File: config.mk
export PLATFORM = ihp-sg13g2
export DESIGN_NAME = simd_div_seq
export DESIGN_NICKNAME = d
export VERILOG_FILES = /design/src/rtl/simd_div_pkg.sv /design/src/rtl/simd_div_step.sv /design/src/rtl/simd_div_seq.sv
export SDC_FILE = /design/constraint.sdc
export NUM_CORES = 1
export LEC_CHECK = 0
export BUFFER_PORTS_ARGS = -buffer_cell sg13g2_buf_4
export CORE_MARGIN = 18
export CORE_UTILIZATION = 35
export CTS_BUF_LIST = sg13g2_buf_2 sg13g2_buf_4 sg13g2_buf_8
export DETAILED_ROUTE_END_ITERATION = 6
export MAX_ROUTING_LAYER = Metal4
export PLACE_DENSITY = 0.52
export SYNTH_ARGS = -nofsm -noshare
export SYNTH_HDL_FRONTEND = slang
export SYNTH_SLANG_ARGS = --single-unit
File: constraint.sdc
create_clock -name clk -period 2.1 [get_ports clk]
set_input_delay 0.105 -clock clk [delete_from_list [all_inputs] [get_ports clk]]
set_output_delay 0.105 -clock clk [all_outputs]
set_load 0.005 [all_outputs]
File: src/rtl/simd_div_pkg.sv
// +----------------------------------------------------------------------------+
// | simd_div_pkg                                                               |
// | Shared types and lane-geometry helpers for the packed SIMD divider.        |
// | Revision: 1.0                                                              |
// +----------------------------------------------------------------------------+
`default_nettype none

package simd_div_pkg;

  typedef enum logic [1:0] {
    MODE_8 = 2'd0,
    MODE_4 = 2'd1,
    MODE_2 = 2'd2
  } mode_t;

  typedef enum logic [1:0] {
    IDLE = 2'd0,
    CALC = 2'd1,
    DONE = 2'd2
  } state_t;

  typedef struct packed {
    logic [7:0] msb;
    logic [7:0] lsb;
  } lane_mask_t;

  function automatic logic [3:0] lane_w(input mode_t mode);
    case (mode)
      MODE_8:  lane_w = 4'd8;
      MODE_4:  lane_w = 4'd4;
      default: lane_w = 4'd2;
    endcase
  endfunction

  function automatic lane_mask_t lane_mask(input mode_t mode);
    case (mode)
      MODE_8:  lane_mask = '{msb: 8'h80, lsb: 8'h01};
      MODE_4:  lane_mask = '{msb: 8'h88, lsb: 8'h11};
      default: lane_mask = '{msb: 8'hAA, lsb: 8'h55};
    endcase
  endfunction

endpackage

`default_nettype wire

File: src/rtl/simd_div_step.sv
// +----------------------------------------------------------------------------+
// | simd_div_step                                                              |
// | One restoring-division iteration applied to every lane of the 8-bit bus.   |
// | Revision: 1.0                                                              |
// +----------------------------------------------------------------------------+
`default_nettype none

module simd_div_step
  import simd_div_pkg::*;
(
  input  lane_mask_t  mask,
  input  logic [7:0]  dvd_in,
  input  logic [7:0]  rem_in,
  input  logic [7:0]  div_in,
  output logic [7:0]  dvd_out,
  output logic [7:0]  rem_out
);

  logic [7:0] w_dvd_top;
  logic [7:0] w_rem_top;
  logic [7:0] w_rem_sh;
  logic [7:0] w_diff;
  logic [7:0] w_lane_ge;
  logic [7:0] w_ge;
  logic       w_dtop;
  logic       w_rtop;
  logic       w_borrow;
  logic       w_ge_cur;

  always_comb begin
    w_dvd_top = '0;
    w_rem_top = '0;
    w_rem_sh  = '0;
    w_diff    = '0;
    w_lane_ge = '0;
    w_ge      = '0;
    w_dtop    = 1'b0;
    w_rtop    = 1'b0;
    w_borrow  = 1'b0;
    w_ge_cur  = 1'b0;

    // Spread each lane's dividend MSB and the remainder bit shifted out (the
    // (W+1)th bit of the partial remainder) across the lane.
    for (int i = 7; i >= 0; i--) begin
      if (mask.msb[i]) begin
        w_dtop = dvd_in[i];
        w_rtop = rem_in[i];
      end
      w_dvd_top[i] = w_dtop;
      w_rem_top[i] = w_rtop;
    end

    w_rem_sh = ({rem_in[6:0], 1'b0} & ~mask.lsb) | (w_dvd_top & mask.lsb);

    // Borrow chain restarts at every lane LSB so nothing crosses a lane.
    for (int i = 0; i < 8; i++) begin
      if (mask.lsb[i]) begin
        w_borrow = 1'b0;
      end
      w_diff[i] = w_rem_sh[i] ^ div_in[i] ^ w_borrow;
      w_borrow  = (~w_rem_sh[i] & div_in[i]) | (~(w_rem_sh[i] ^ div_in[i]) & w_borrow);
      if (mask.msb[i]) begin
        w_lane_ge[i] = w_rem_top[i] | ~w_borrow;
      end
    end

    for (int i = 7; i >= 0; i--) begin
      if (mask.msb[i]) begin
        w_ge_cur = w_lane_ge[i];
      end
      w_ge[i] = w_ge_cur;
    end

    // Quotient bits enter the vacated dividend LSBs.
    dvd_out = ({dvd_in[6:0], 1'b0} & ~mask.lsb) | (w_ge & mask.lsb);
    rem_out = (w_ge & w_diff) | (~w_ge & w_rem_sh);
  end

endmodule

`default_nettype wire

File: src/rtl/simd_div_seq.sv
// +----------------------------------------------------------------------------+
// | simd_div_seq                                                               |
// | Sequential unsigned SIMD restoring divider (8/4/2-bit lanes), valid/ready. |
// | Option: SIMD_DIV_DZFLAG_EN adds per-lane divide-by-zero flags (divzero).   |
// | Revision: 1.0                                                              |
// +----------------------------------------------------------------------------+
`default_nettype none

module simd_div_seq
  import simd_div_pkg::*;
#(
  parameter int DATA_W         = 8,
  parameter int ITER_PER_CYCLE = 1
) (
  input  logic              clk,
  input  logic              rst_n,
  input  logic              in_valid,
  output logic              in_ready,
  input  logic [DATA_W-1:0] dividea,
  input  logic [DATA_W-1:0] divideb,
  input  logic              H,
  input  logic              X,
  input  logic              C,
  output logic              out_valid,
  input  logic              out_ready,
  output logic [DATA_W-1:0] quotoutput,
  output logic [DATA_W-1:0] remoutput
`ifdef SIMD_DIV_DZFLAG_EN
  ,
  output logic [3:0]        divzero
`endif
);

  localparam int c_iter_shift = (ITER_PER_CYCLE == 2) ? 1 : 0;

  if (DATA_W != 8) begin : g_bad_data_w
    $error("simd_div_seq: DATA_W must be 8");
  end
  if (ITER_PER_CYCLE != 1 && ITER_PER_CYCLE != 2) begin : g_bad_iter
    $error("simd_div_seq: ITER_PER_CYCLE must be 1 or 2");
  end

  state_t     r_state;
  state_t     w_state_nxt;
  mode_t      r_mode;
  mode_t      w_mode;
  logic [3:0] r_cnt;
  logic [7:0] r_dvd;
  logic [7:0] r_rem;
  logic [7:0] r_div;
  lane_mask_t w_mask;

  logic [7:0] w_dvd_ch [ITER_PER_CYCLE+1];
  logic [7:0] w_rem_ch [ITER_PER_CYCLE+1];

  // H has priority over X; C (or no mode bit at all) selects 2-bit lanes.
  always_comb begin
    w_mode = MODE_2;
    casez ({H, X, C})
      3'b1??:  w_mode = MODE_8;
      3'b01?:  w_mode = MODE_4;
      3'b001:  w_mode = MODE_2;
      default: w_mode = MODE_2;
    endcase
  end

  always_ff @(posedge clk or negedge rst_n) begin
    if (!rst_n) begin
      r_state <= IDLE;
    end else begin
      r_state <= w_state_nxt;
    end
  end

  always_comb begin
    w_state_nxt = r_state;
    in_ready    = 1'b0;
    out_valid   = 1'b0;
    case (r_state)
      IDLE: begin
        in_ready = 1'b1;
        if (in_valid) begin
          w_state_nxt = CALC;
        end
      end
      CALC: begin
        if (r_cnt == 4'd1) begin
          w_state_nxt = DONE;
        end
      end
      DONE: begin
        out_valid = 1'b1;
        if (out_ready) begin
          w_state_nxt = IDLE;
        end
      end
      default: w_state_nxt = IDLE;
    endcase
  end

  assign w_mask      = lane_mask(r_mode);
  assign w_dvd_ch[0] = r_dvd;
  assign w_rem_ch[0] = r_rem;

  for (genvar k = 0; k < ITER_PER_CYCLE; k++) begin : g_iter
    simd_div_step u_step (
      .mask    (w_mask),
      .dvd_in  (w_dvd_ch[k]),
      .rem_in  (w_rem_ch[k]),
      .div_in  (r_div),
      .dvd_out (w_dvd_ch[k+1]),
      .rem_out (w_rem_ch[k+1])
    );
  end

  always_ff @(posedge clk or negedge rst_n) begin
    if (!rst_n) begin
      r_mode     <= MODE_8;
      r_cnt      <= '0;
      r_dvd      <= '0;
      r_rem      <= '0;
      r_div      <= '0;
      quotoutput <= '0;
      remoutput  <= '0;
    end else begin
      case (r_state)
        IDLE: begin
          if (in_valid) begin
            r_dvd  <= dividea;
            r_div  <= divideb;
            r_rem  <= '0;
            r_mode <= w_mode;
            r_cnt  <= lane_w(w_mode) >> c_iter_shift;
          end
        end
        CALC: begin
          r_dvd <= w_dvd_ch[ITER_PER_CYCLE];
          r_rem <= w_rem_ch[ITER_PER_CYCLE];
          r_cnt <= r_cnt - 4'd1;
          if (r_cnt == 4'd1) begin
            quotoutput <= w_dvd_ch[ITER_PER_CYCLE];
            remoutput  <= w_rem_ch[ITER_PER_CYCLE];
          end
        end
        default: ;
      endcase
    end
  end

`ifdef SIMD_DIV_DZFLAG_EN
  logic [3:0] w_dz;

  always_comb begin
    w_dz = '0;
    case (r_mode)
      MODE_8:  w_dz = {3'b000, r_div == 8'd0};
      MODE_4:  w_dz = {2'b00, r_div[7:4] == 4'd0, r_div[3:0] == 4'd0};
      default: w_dz = {r_div[7:6] == 2'd0, r_div[5:4] == 2'd0,
                       r_div[3:2] == 2'd0, r_div[1:0] == 2'd0};
    endcase
  end

  always_ff @(posedge clk or negedge rst_n) begin
    if (!rst_n) begin
      divzero <= '0;
    end else if (r_state == CALC && r_cnt == 4'd1) begin
      divzero <= w_dz;
    end
  end
`endif

endmodule

`default_nettype wire
==> flow_summary.yaml, run 1 <==
synthesis:
  synthTopCellsByArea: "dfrbpq_1 44%, o21ai_1 8.0%, nand2_1 6.3%"
  yosysWarnings: 1
  avgSynthCellArea_sq_um: 15.0
  synth-seq-cells: 48
  synth.net_count: 378
  syn_inst: 355
  synth-xor-area-share_pct: 1.91
  synth_top_area_share_pct: 44.3
  netlist_area_sq_um: 5310
  synthMuxAreaShare_pct: 7.04
  yosys.area_share.simple_pct: 22.7
  synth_ff_type: "dfrbpq_1"
  synth_seq_area_share_pct: 44.3
  synth_cell_types: 33
  synth_top_area_cell: "dfrbpq_1"
  synth_comb_area_leader: "simple AND/OR/NAND/NOR gates"
  synth_compound_area_share_pct: 18.1
sta:
  min_period_ns: 1.86
  skew_ns: 0.00852
  final-max-slew-violation-count: 0
  rsz0062_at_grt: "no"
  worst_pin_slew_ns: 0.411
  tns_ns: 0
  fin_crit_sh_pct: 88.5
  layout_setup_ws_ns: 0.242
  relSlewSlack_pct: 83.6
  finalSetupViolCount: 0
  hold_viol: 0
  drv_fanout: 0
  max_freq_mhz: 538
clocking:
  clockBufferDepth: 2
  htree_levels: 3
  holdBufCountCts: 0
  cts_buffers: 9
  postCtsSetupBuffers: 0
  worstSkewPairLatency_ns: 0.24
  cts_tree: "done"
  clk_pin_slew_ns: 0.05
  clockRootBuffer: "buf_4"
  ctsResizeCount: 0
  cts_sinks: 48
job:
  maxCapViolCount: 0
placed_design:
  placed_area_sq_um: 5920
  port_buffers: 39
  dp_hpwl_microns: 8690
  gp_congestion: 0.604
  dp_slack_ns: 0.211
  post-place-cells: 407
critical_path:
  worstReg2RegEnd: "remoutput[0]"
  worstSetupEndpointType: "flop"
  startpoint_type: "flop"
  r2r_start: "r_mode[0]"
  critical_path_required_ns: 2.22
  path_class: "flop to flop"
  crit_fanout: 8
  r2r_cells: 10
  worstPathArrival_ns: 1.97
  ff2ff_setup_slack_ns: 0.24
routing:
  drt_pre_antenna_iters: 4
  metal2Wirelength_microns: 5620
  metal4_length_microns: 112
  drcViolationCount: 0
  drtIter0Drc: 127
  viasPerCell: 6.28
  vias: 2618
  routed_wl_microns: 11100
  ant_nets: 0
  wl_metal3_microns: 5330
  routedWlPerCell_microns: 26.5
  highest_layer: "Metal4"
floorplan:
  dieArea_sq_um: 25300
  n_tap_cell: 0
  die_y_microns: 159
  initial_core_util_pct: 35.7
  rows: 32
  coreArea_sq_um: 14900
  io_pins: 41
  die_w_microns: 159
worst_hold_path:
  hold_end: "r_div[5]"
  hold_class: "input port to flop"
  min_path_cells: 3
  hp-start: "divideb[5]"
global_routing:
  grt_max_degree: 9
  antenna_found_initial: 0
  gr-usage-all-layers_pct: 8.55
  grt_pass1_wl_microns: 18000
  grt_overflow_total: 0
  grt_pass1_vias: 2855
final_layout:
  multi_input_area_sq_um: 2640
  regArea_sq_um: 2350
  fillers: 955
  nets: 442
  drive_gt1_share_pct: 14.4
  fin_area_sq_um: 6070
  syn2layout_area_growth_pct: 14.2
  final_cell_count_no_fill: 417
  n_antenna_cell: 0
outcome:
  status: "complete, no violations"
## cells by family after synthesis
logic type | after synthesis
AND/OR/NAND/NOR | 140
multiplexers | 20
AO/OA/AOI/OAI | 97
flip-flops | 48
XOR/XNOR | 7
buffers and inverters | 43
## area by class of cell
cell class	count	share of cell area, %
repair buffers	71	13.3
inverters	25	2.27
clock buffers	9	2.15
multi-input cells	264	43.5
flip-flops and latches	48	38.8
## cell usage after synthesis (all sizes together), types with 8 or more instances
library cell and n:
mux2 20, o21ai 47, nand2b 9, nand2 46
a21oi 28, nand3 11, nor2 28, inv 25
buf 18, a22oi 8, dfrbpq 48, nor3 10
## flip-flops by register name (all words and copies together) (netlist names)
register,flops
quotoutput,8
r_cnt,4
r_mode,2
r_rem,8
remoutput,8
r_dvd,8
r_state,2
r_div,8
## worst max-delay path, stage by stage (launching register included)
cell	delay [ns]
dfrbpq_1	0.28
mux2_2	0.20
o21ai_1	0.10
nand4_1	0.06
buf_4	0.11
o21ai_1	0.07
a21o_2	0.19
a221oi_1	0.30
buf_1	0.22
nand4_1	0.14
nand3_1	0.07
## stage by stage
stage | utilization, % | hold WS [ns]
finish | 40.8 | 0.0161
global route | 40.8 | 0.00498
CTS | 40.7 | 0.00944
detailed placement | 39.8 | 0.270
global placement | 39.8 | 0.268
floorplan | - | 0.201
## layout by cell type, fill, tap and decap left out, types with 8 or more instances in the layout
cell type / count
a22oi_1: 8
nand2b_1: 9
nor3_1: 10
nand2_1: 46
dfrbpq_1: 48
inv_1: 24
nor2_1: 28
buf_4: 49
buf_1: 31
mux2_1: 14
nand3_1: 11
o21ai_1: 47
a21oi_1: 28
## worst max-delay path by stage
stage	start	end	slack, ns	depth (start not counted)
floorplan	r_mode[0]	r_dvd[0]	0.64	10
global placement	r_mode[0]	remoutput[0]	0.25	9
detailed placement	r_mode[0]	remoutput[1]	0.21	9
CTS	r_mode[0]	remoutput[0]	0.19	9
global route	r_mode[0]	r_rem[1]	0.05	10
finish	r_mode[0]	remoutput[0]	0.24	10
## metal layers
layer	up-vias	global-route usage (%)
Metal5	-	-
Metal4	0	0
Metal3	22	10.6
Metal2	1200	14.4
Metal1	1396	-
Power of run 1 is left out: the tool's default activity adds up to more than one toggle a clock period on the data nets, which glitch-free logic cannot reach.
==> run 2, diff against run 1 <==
--- a/config.mk
+++ b/config.mk
@@ -7,11 +7,11 @@
 export LEC_CHECK = 0
 export BUFFER_PORTS_ARGS = -buffer_cell sg13g2_buf_4
 export CORE_MARGIN = 18
-export CORE_UTILIZATION = 35
+export CORE_UTILIZATION = 28
 export CTS_BUF_LIST = sg13g2_buf_2 sg13g2_buf_4 sg13g2_buf_8
 export DETAILED_ROUTE_END_ITERATION = 6
 export MAX_ROUTING_LAYER = Metal4
-export PLACE_DENSITY = 0.52
+export PLACE_DENSITY = 0.43
 export SYNTH_ARGS = -nofsm -noshare
 export SYNTH_HDL_FRONTEND = slang
 export SYNTH_SLANG_ARGS = --single-unit
==> run 2 against run 1 <==
Against the previous run:
- design area increased by 1.3%
- count of clock-buffer cells in the layout did not move
- critical path depth up 1
- hold slack improved by 0.0030 ns
- final cell count up 1.4%
- clock skew down 0.0035 ns
- routed wire length increased by 6.8%
- sequential cell count unchanged
- core utilization is 7.9 points lower
- largest cell class unchanged
==> flow_summary.yaml, run 2 (synthesis results as in run 1) <==
placed_design:
  post-place-cells: 406
  port_buffers: 39
  gp_congestion: 0.593
  dp_slack_ns: 0.150
  dp_hpwl_microns: 9290
routing:
  wl_metal3_microns: 5880
  metal4_length_microns: 82
  vias: 2637
  metal2Wirelength_microns: 5850
  drcViolationCount: 0
  routedWlPerCell_microns: 27.9
  ant_nets: 0
  drt_pre_antenna_iters: 4
  viasPerCell: 6.23
  drtIter0Drc: 120
  routed_wl_microns: 11800
global_routing:
  grt_max_degree: 9
  grt_pass1_wl_microns: 18800
  grt_overflow_total: 0
  grt_pass1_vias: 2886
  gr-usage-all-layers_pct: 7.67
  antenna_found_initial: 0
sta:
  layout_setup_ws_ns: 0.301
  rsz0062_at_grt: "no"
  final-max-slew-violation-count: 0
  max_freq_mhz: 556
  fin_crit_sh_pct: 85.6
  drv_fanout: 0
  finalSetupViolCount: 0
  tns_ns: 0
  hold_viol: 0
  worst_pin_slew_ns: 0.362
  min_period_ns: 1.80
  relSlewSlack_pct: 85.6
  skew_ns: 0.00500
final_layout:
  n_antenna_cell: 0
  postLayoutCoreUtil_pct: 32.9
  final_cell_count_no_fill: 423
  drive_gt1_share_pct: 15.1
  most-common-layout-cells: "49 x buf_4, 48 x dfrbpq_1, 47 x o21ai_1"
  syn2layout_area_growth_pct: 15.7
  nets: 448
  fillers: 1281
  mostFrequentLayoutCell: "buf_4"
critical_path:
  critical_path_required_ns: 2.22
  r2r_cells: 11
  path_class: "flop to flop"
  crit_fanout: 8
  startpoint_type: "flop"
  worstSetupEndpointType: "flop"
  worstPathArrival_ns: 1.92
floorplan:
  io_pins: 41
  n_tap_cell: 0
  initial_core_util_pct: 28.4
  die_y_microns: 174
  die_w_microns: 174
  coreArea_sq_um: 18700
  rows: 36
  dieArea_sq_um: 30200
worst_hold_path:
  hold_class: "input port to flop"
  min_path_cells: 3
clocking:
  worstSkewPairLatency_ns: 0.24
  clockBufferDepth: 2
  clk_pin_slew_ns: 0.05
  cts_buffers: 9
  cts_tree: "done"
  htree_levels: 3
  cts_sinks: 48
  clockRootBuffer: "buf_4"
job:
  maxCapViolCount: 0
outcome:
  status: "complete, no violations"
==> run 2: changes by cell type in the layout (fill, tap and decap cells not counted), sizes merged <==
cell / previous run / this run
buf: 80 / 83
dlygate4sd3: 0 / 3
==> run 2: metal layers <==
layer	vias up	part of all wire, %	global-route usage [%]
Metal1	1408	-	-
Metal2	1207	50	12.6
Metal3	22	50	9.78
Metal4	0	0.69	0
Metal5	-	0	-
==> run 2: worst max-delay path, stage by stage (launching register included) <==
cell and delay (ns):
dfrbpq_1 0.29, mux2_2 0.26, o21ai_1 0.13, nand4_1 0.14, buf_4 0.12, o21ai_1 0.11, a21o_2 0.16, a221oi_1 0.09
buf_2 0.12, buf_1 0.11, a21o_1 0.13, nand3_1 0.03
==> run 2: worst paths after layout <==
kind                                    from  slack, ns           end
worst max-delay path               r_mode[0]       0.30  remoutput[0]
worst min-delay path              divideb[5]       0.02      r_div[5]
worst max register to register     r_mode[0]       0.30  remoutput[0]
worst min register to register  remoutput[5]       0.29  remoutput[5]
max in group asynchronous              rst_n       1.42  remoutput[2]
min in group asynchronous              rst_n       0.06      r_rem[7]
==> run 2: area by class of cell <==
cell class              instances  area, sq um  area share [%]
multi-input cells             264         2640            43.0
inverters                      25          138            2.24
repair buffers                 77          884            14.4
clock buffers                   9          131            2.13
flip-flops and latches         48         2350            38.3
==> run 2: timing repair <==
action                                 CTS  global route
endpoints found under the hold margin    0             3
setup endpoints to repair                0             3
setup buffers                            0             5
resized for setup                        0             0
hold buffers                             0             3
==> run 2: metrics by stage <==
step / hold slack (ns) / area (sq um)
floorplan: 0.201 / 5310
global placement: 0.270 / 5920
detailed placement: 0.269 / 5920
CTS: 0.00823 / 6050
global route: 0.0114 / 6150
finish: 0.0190 / 6150
Power of run 2 is left out for the same reason.
==> run 3, diff against run 2 <==
--- a/config.mk
+++ b/config.mk
@@ -6,6 +6,7 @@
 export NUM_CORES = 1
 export LEC_CHECK = 0
 export BUFFER_PORTS_ARGS = -buffer_cell sg13g2_buf_4
+export CORE_ASPECT_RATIO = 0.6
 export CORE_MARGIN = 18
 export CORE_UTILIZATION = 28
 export CTS_BUF_LIST = sg13g2_buf_2 sg13g2_buf_4 sg13g2_buf_8
==> constraint.sdc (replaced) <==
create_clock -name clk -period 2.31 [get_ports clk]
set_input_delay 0.1155 -clock clk [delete_from_list [all_inputs] [get_ports clk]]
set_output_delay 0.1155 -clock clk [all_outputs]
set_load 0.005 [all_outputs]
==> run 3 against run 2 <==
Against the previous run:
- design area shrank 0.38%
- register-to-register slack worse by 0.03 ns
- critical endpoint is now remoutput[1]
- non-clock buffer count fell by 9
- highest routed layer unchanged
- final cell count is 2.1% lower
- first-iteration DRC count grew 13%
- sequential share of layout area grew 0.15 points
- clock skew barely moved
- hold slack better by 0.072 ns
- count of clock-buffer cells in the layout unchanged
==> flow_summary.yaml, run 3 (synthesis results as in run 1) <==
floorplan:
  n_tap_cell: 0
  die_y_microns: 143
  initial_core_util_pct: 29.4
  io_pins: 41
  rows: 27
  dieArea_sq_um: 30500
  coreArea_sq_um: 18100
  die_w_microns: 214
routing:
  routedWlPerCell_microns: 29.0
  ant_nets: 0
  routed_wl_microns: 12000
  wl_metal3_microns: 6360
  highest_layer: "Metal4"
  vias: 2663
  drtIter0Drc: 136
  metal2Wirelength_microns: 5470
  drcViolationCount: 0
  drt_pre_antenna_iters: 4
  metal4_length_microns: 195
  viasPerCell: 6.43
final_layout:
  n_antenna_cell: 0
  fin_area_sq_um: 6120
  fillers: 1207
  nets: 439
  most-common-layout-cells: "48 x dfrbpq_1, 47 x o21ai_1, 46 x nand2_1"
  drive_gt1_share_pct: 14.5
  syn2layout_area_growth_pct: 15.3
  mostFrequentLayoutCell: "dfrbpq_1"
critical_path:
  startpoint_type: "flop"
  worstPathArrival_ns: 2.10
  crit_end: "remoutput[1]"
  r2r_cells: 9
  crit_fanout: 8
  worstReg2RegEnd: "remoutput[1]"
  worstSetupStartpoint: "r_mode[0]"
  ff2ff_setup_slack_ns: 0.27
  critical_path_required_ns: 2.37
  worstSetupEndpointType: "flop"
  r2r_start: "r_mode[0]"
  path_class: "flop to flop"
global_routing:
  grt_pass1_vias: 2849
  gr-usage-all-layers_pct: 7.75
  grt_pass1_wl_microns: 19000
  grt_max_degree: 9
  grt_overflow_total: 0
  antenna_found_initial: 0
clocking:
  postCtsSetupBuffers: 0
  clk_pin_slew_ns: 0.03
  cts_sinks: 48
  cts_tree: "done"
  ctsResizeCount: 0
  htree_levels: 3
  clockRootBuffer: "buf_8"
  clockBufferDepth: 2
  worstSkewPairLatency_ns: 0.18
  cts_buffers: 9
  holdBufCountCts: 0
worst_hold_path:
  hold_class: "input port to flop"
sta:
  tns_ns: 0
  skew_ns: 0.00532
  fin_crit_sh_pct: 88.4
  relSlewSlack_pct: 79.7
  hold_viol: 0
  drv_fanout: 0
  max_freq_mhz: 490
  rsz0062_at_grt: "no"
  worst_pin_slew_ns: 0.509
  min_period_ns: 2.04
  finalSetupViolCount: 0
  final-max-slew-violation-count: 0
job:
  maxCapViolCount: 0
placed_design:
  dp_hpwl_microns: 9460
  port_buffers: 39
  placed_area_sq_um: 5910
  gp_congestion: 0.573
outcome:
  status: "complete, no violations"
==> run 3: worst min-delay path by stage <==
stage,startpoint,to,slack (ns),depth (start not counted)
after CTS,divideb[4],r_div[4],0.08,3
after floorplan,rst_n,quotoutput[0],0.21,0
after global placement,divideb[7],r_div[7],0.28,3
final,divideb[4],r_div[4],0.09,3
after detailed placement,divideb[7],r_div[7],0.28,3
after global routing,divideb[5],r_div[5],0.07,3
==> run 3: final cells by class <==
cell class,count,area [sq um],area share (%)
multi-input combinational,264,2640,43.2
sequential,48,2350,38.4
timing repair buffer,68,778,12.7
clock buffer,9,212,3.47
inverter,25,138,2.25
==> run 3: metal layers <==
| layer | vias to the layer above | GRT usage, % |
|---|---|---|
| Metal5 | - | - |
| Metal3 | 41 | 10.4 |
| Metal2 | 1232 | 11.9 |
| Metal1 | 1390 | - |
| Metal4 | 0 | 0.0448 |
==> run 3: metrics by stage <==
step | setup WS, ns | std cells | util, % | hold slack (ns)
floorplan | 0.846 | 355 | - | 0.211
global placement | 0.289 | 405 | 32.7 | 0.276
detailed placement | 0.259 | 405 | 32.7 | 0.280
CTS | 0.247 | 414 | 33.9 | 0.0772
global route | 0.0426 | 414 | 33.9 | 0.0672
finish | 0.267 | 414 | 33.9 | 0.0913
==> run 3: worst max-delay path: stages, from the launching register on <==
cell and delay, ns:
dfrbpq_1 0.28, mux2_2 0.27, o21ai_1 0.15, nand4_1 0.31, o21ai_1 0.19, a21o_2 0.18
a221oi_1 0.24, buf_1 0.15, a21o_1 0.11, nand3_1 0.03
Power of run 3 is left out for the same reason.
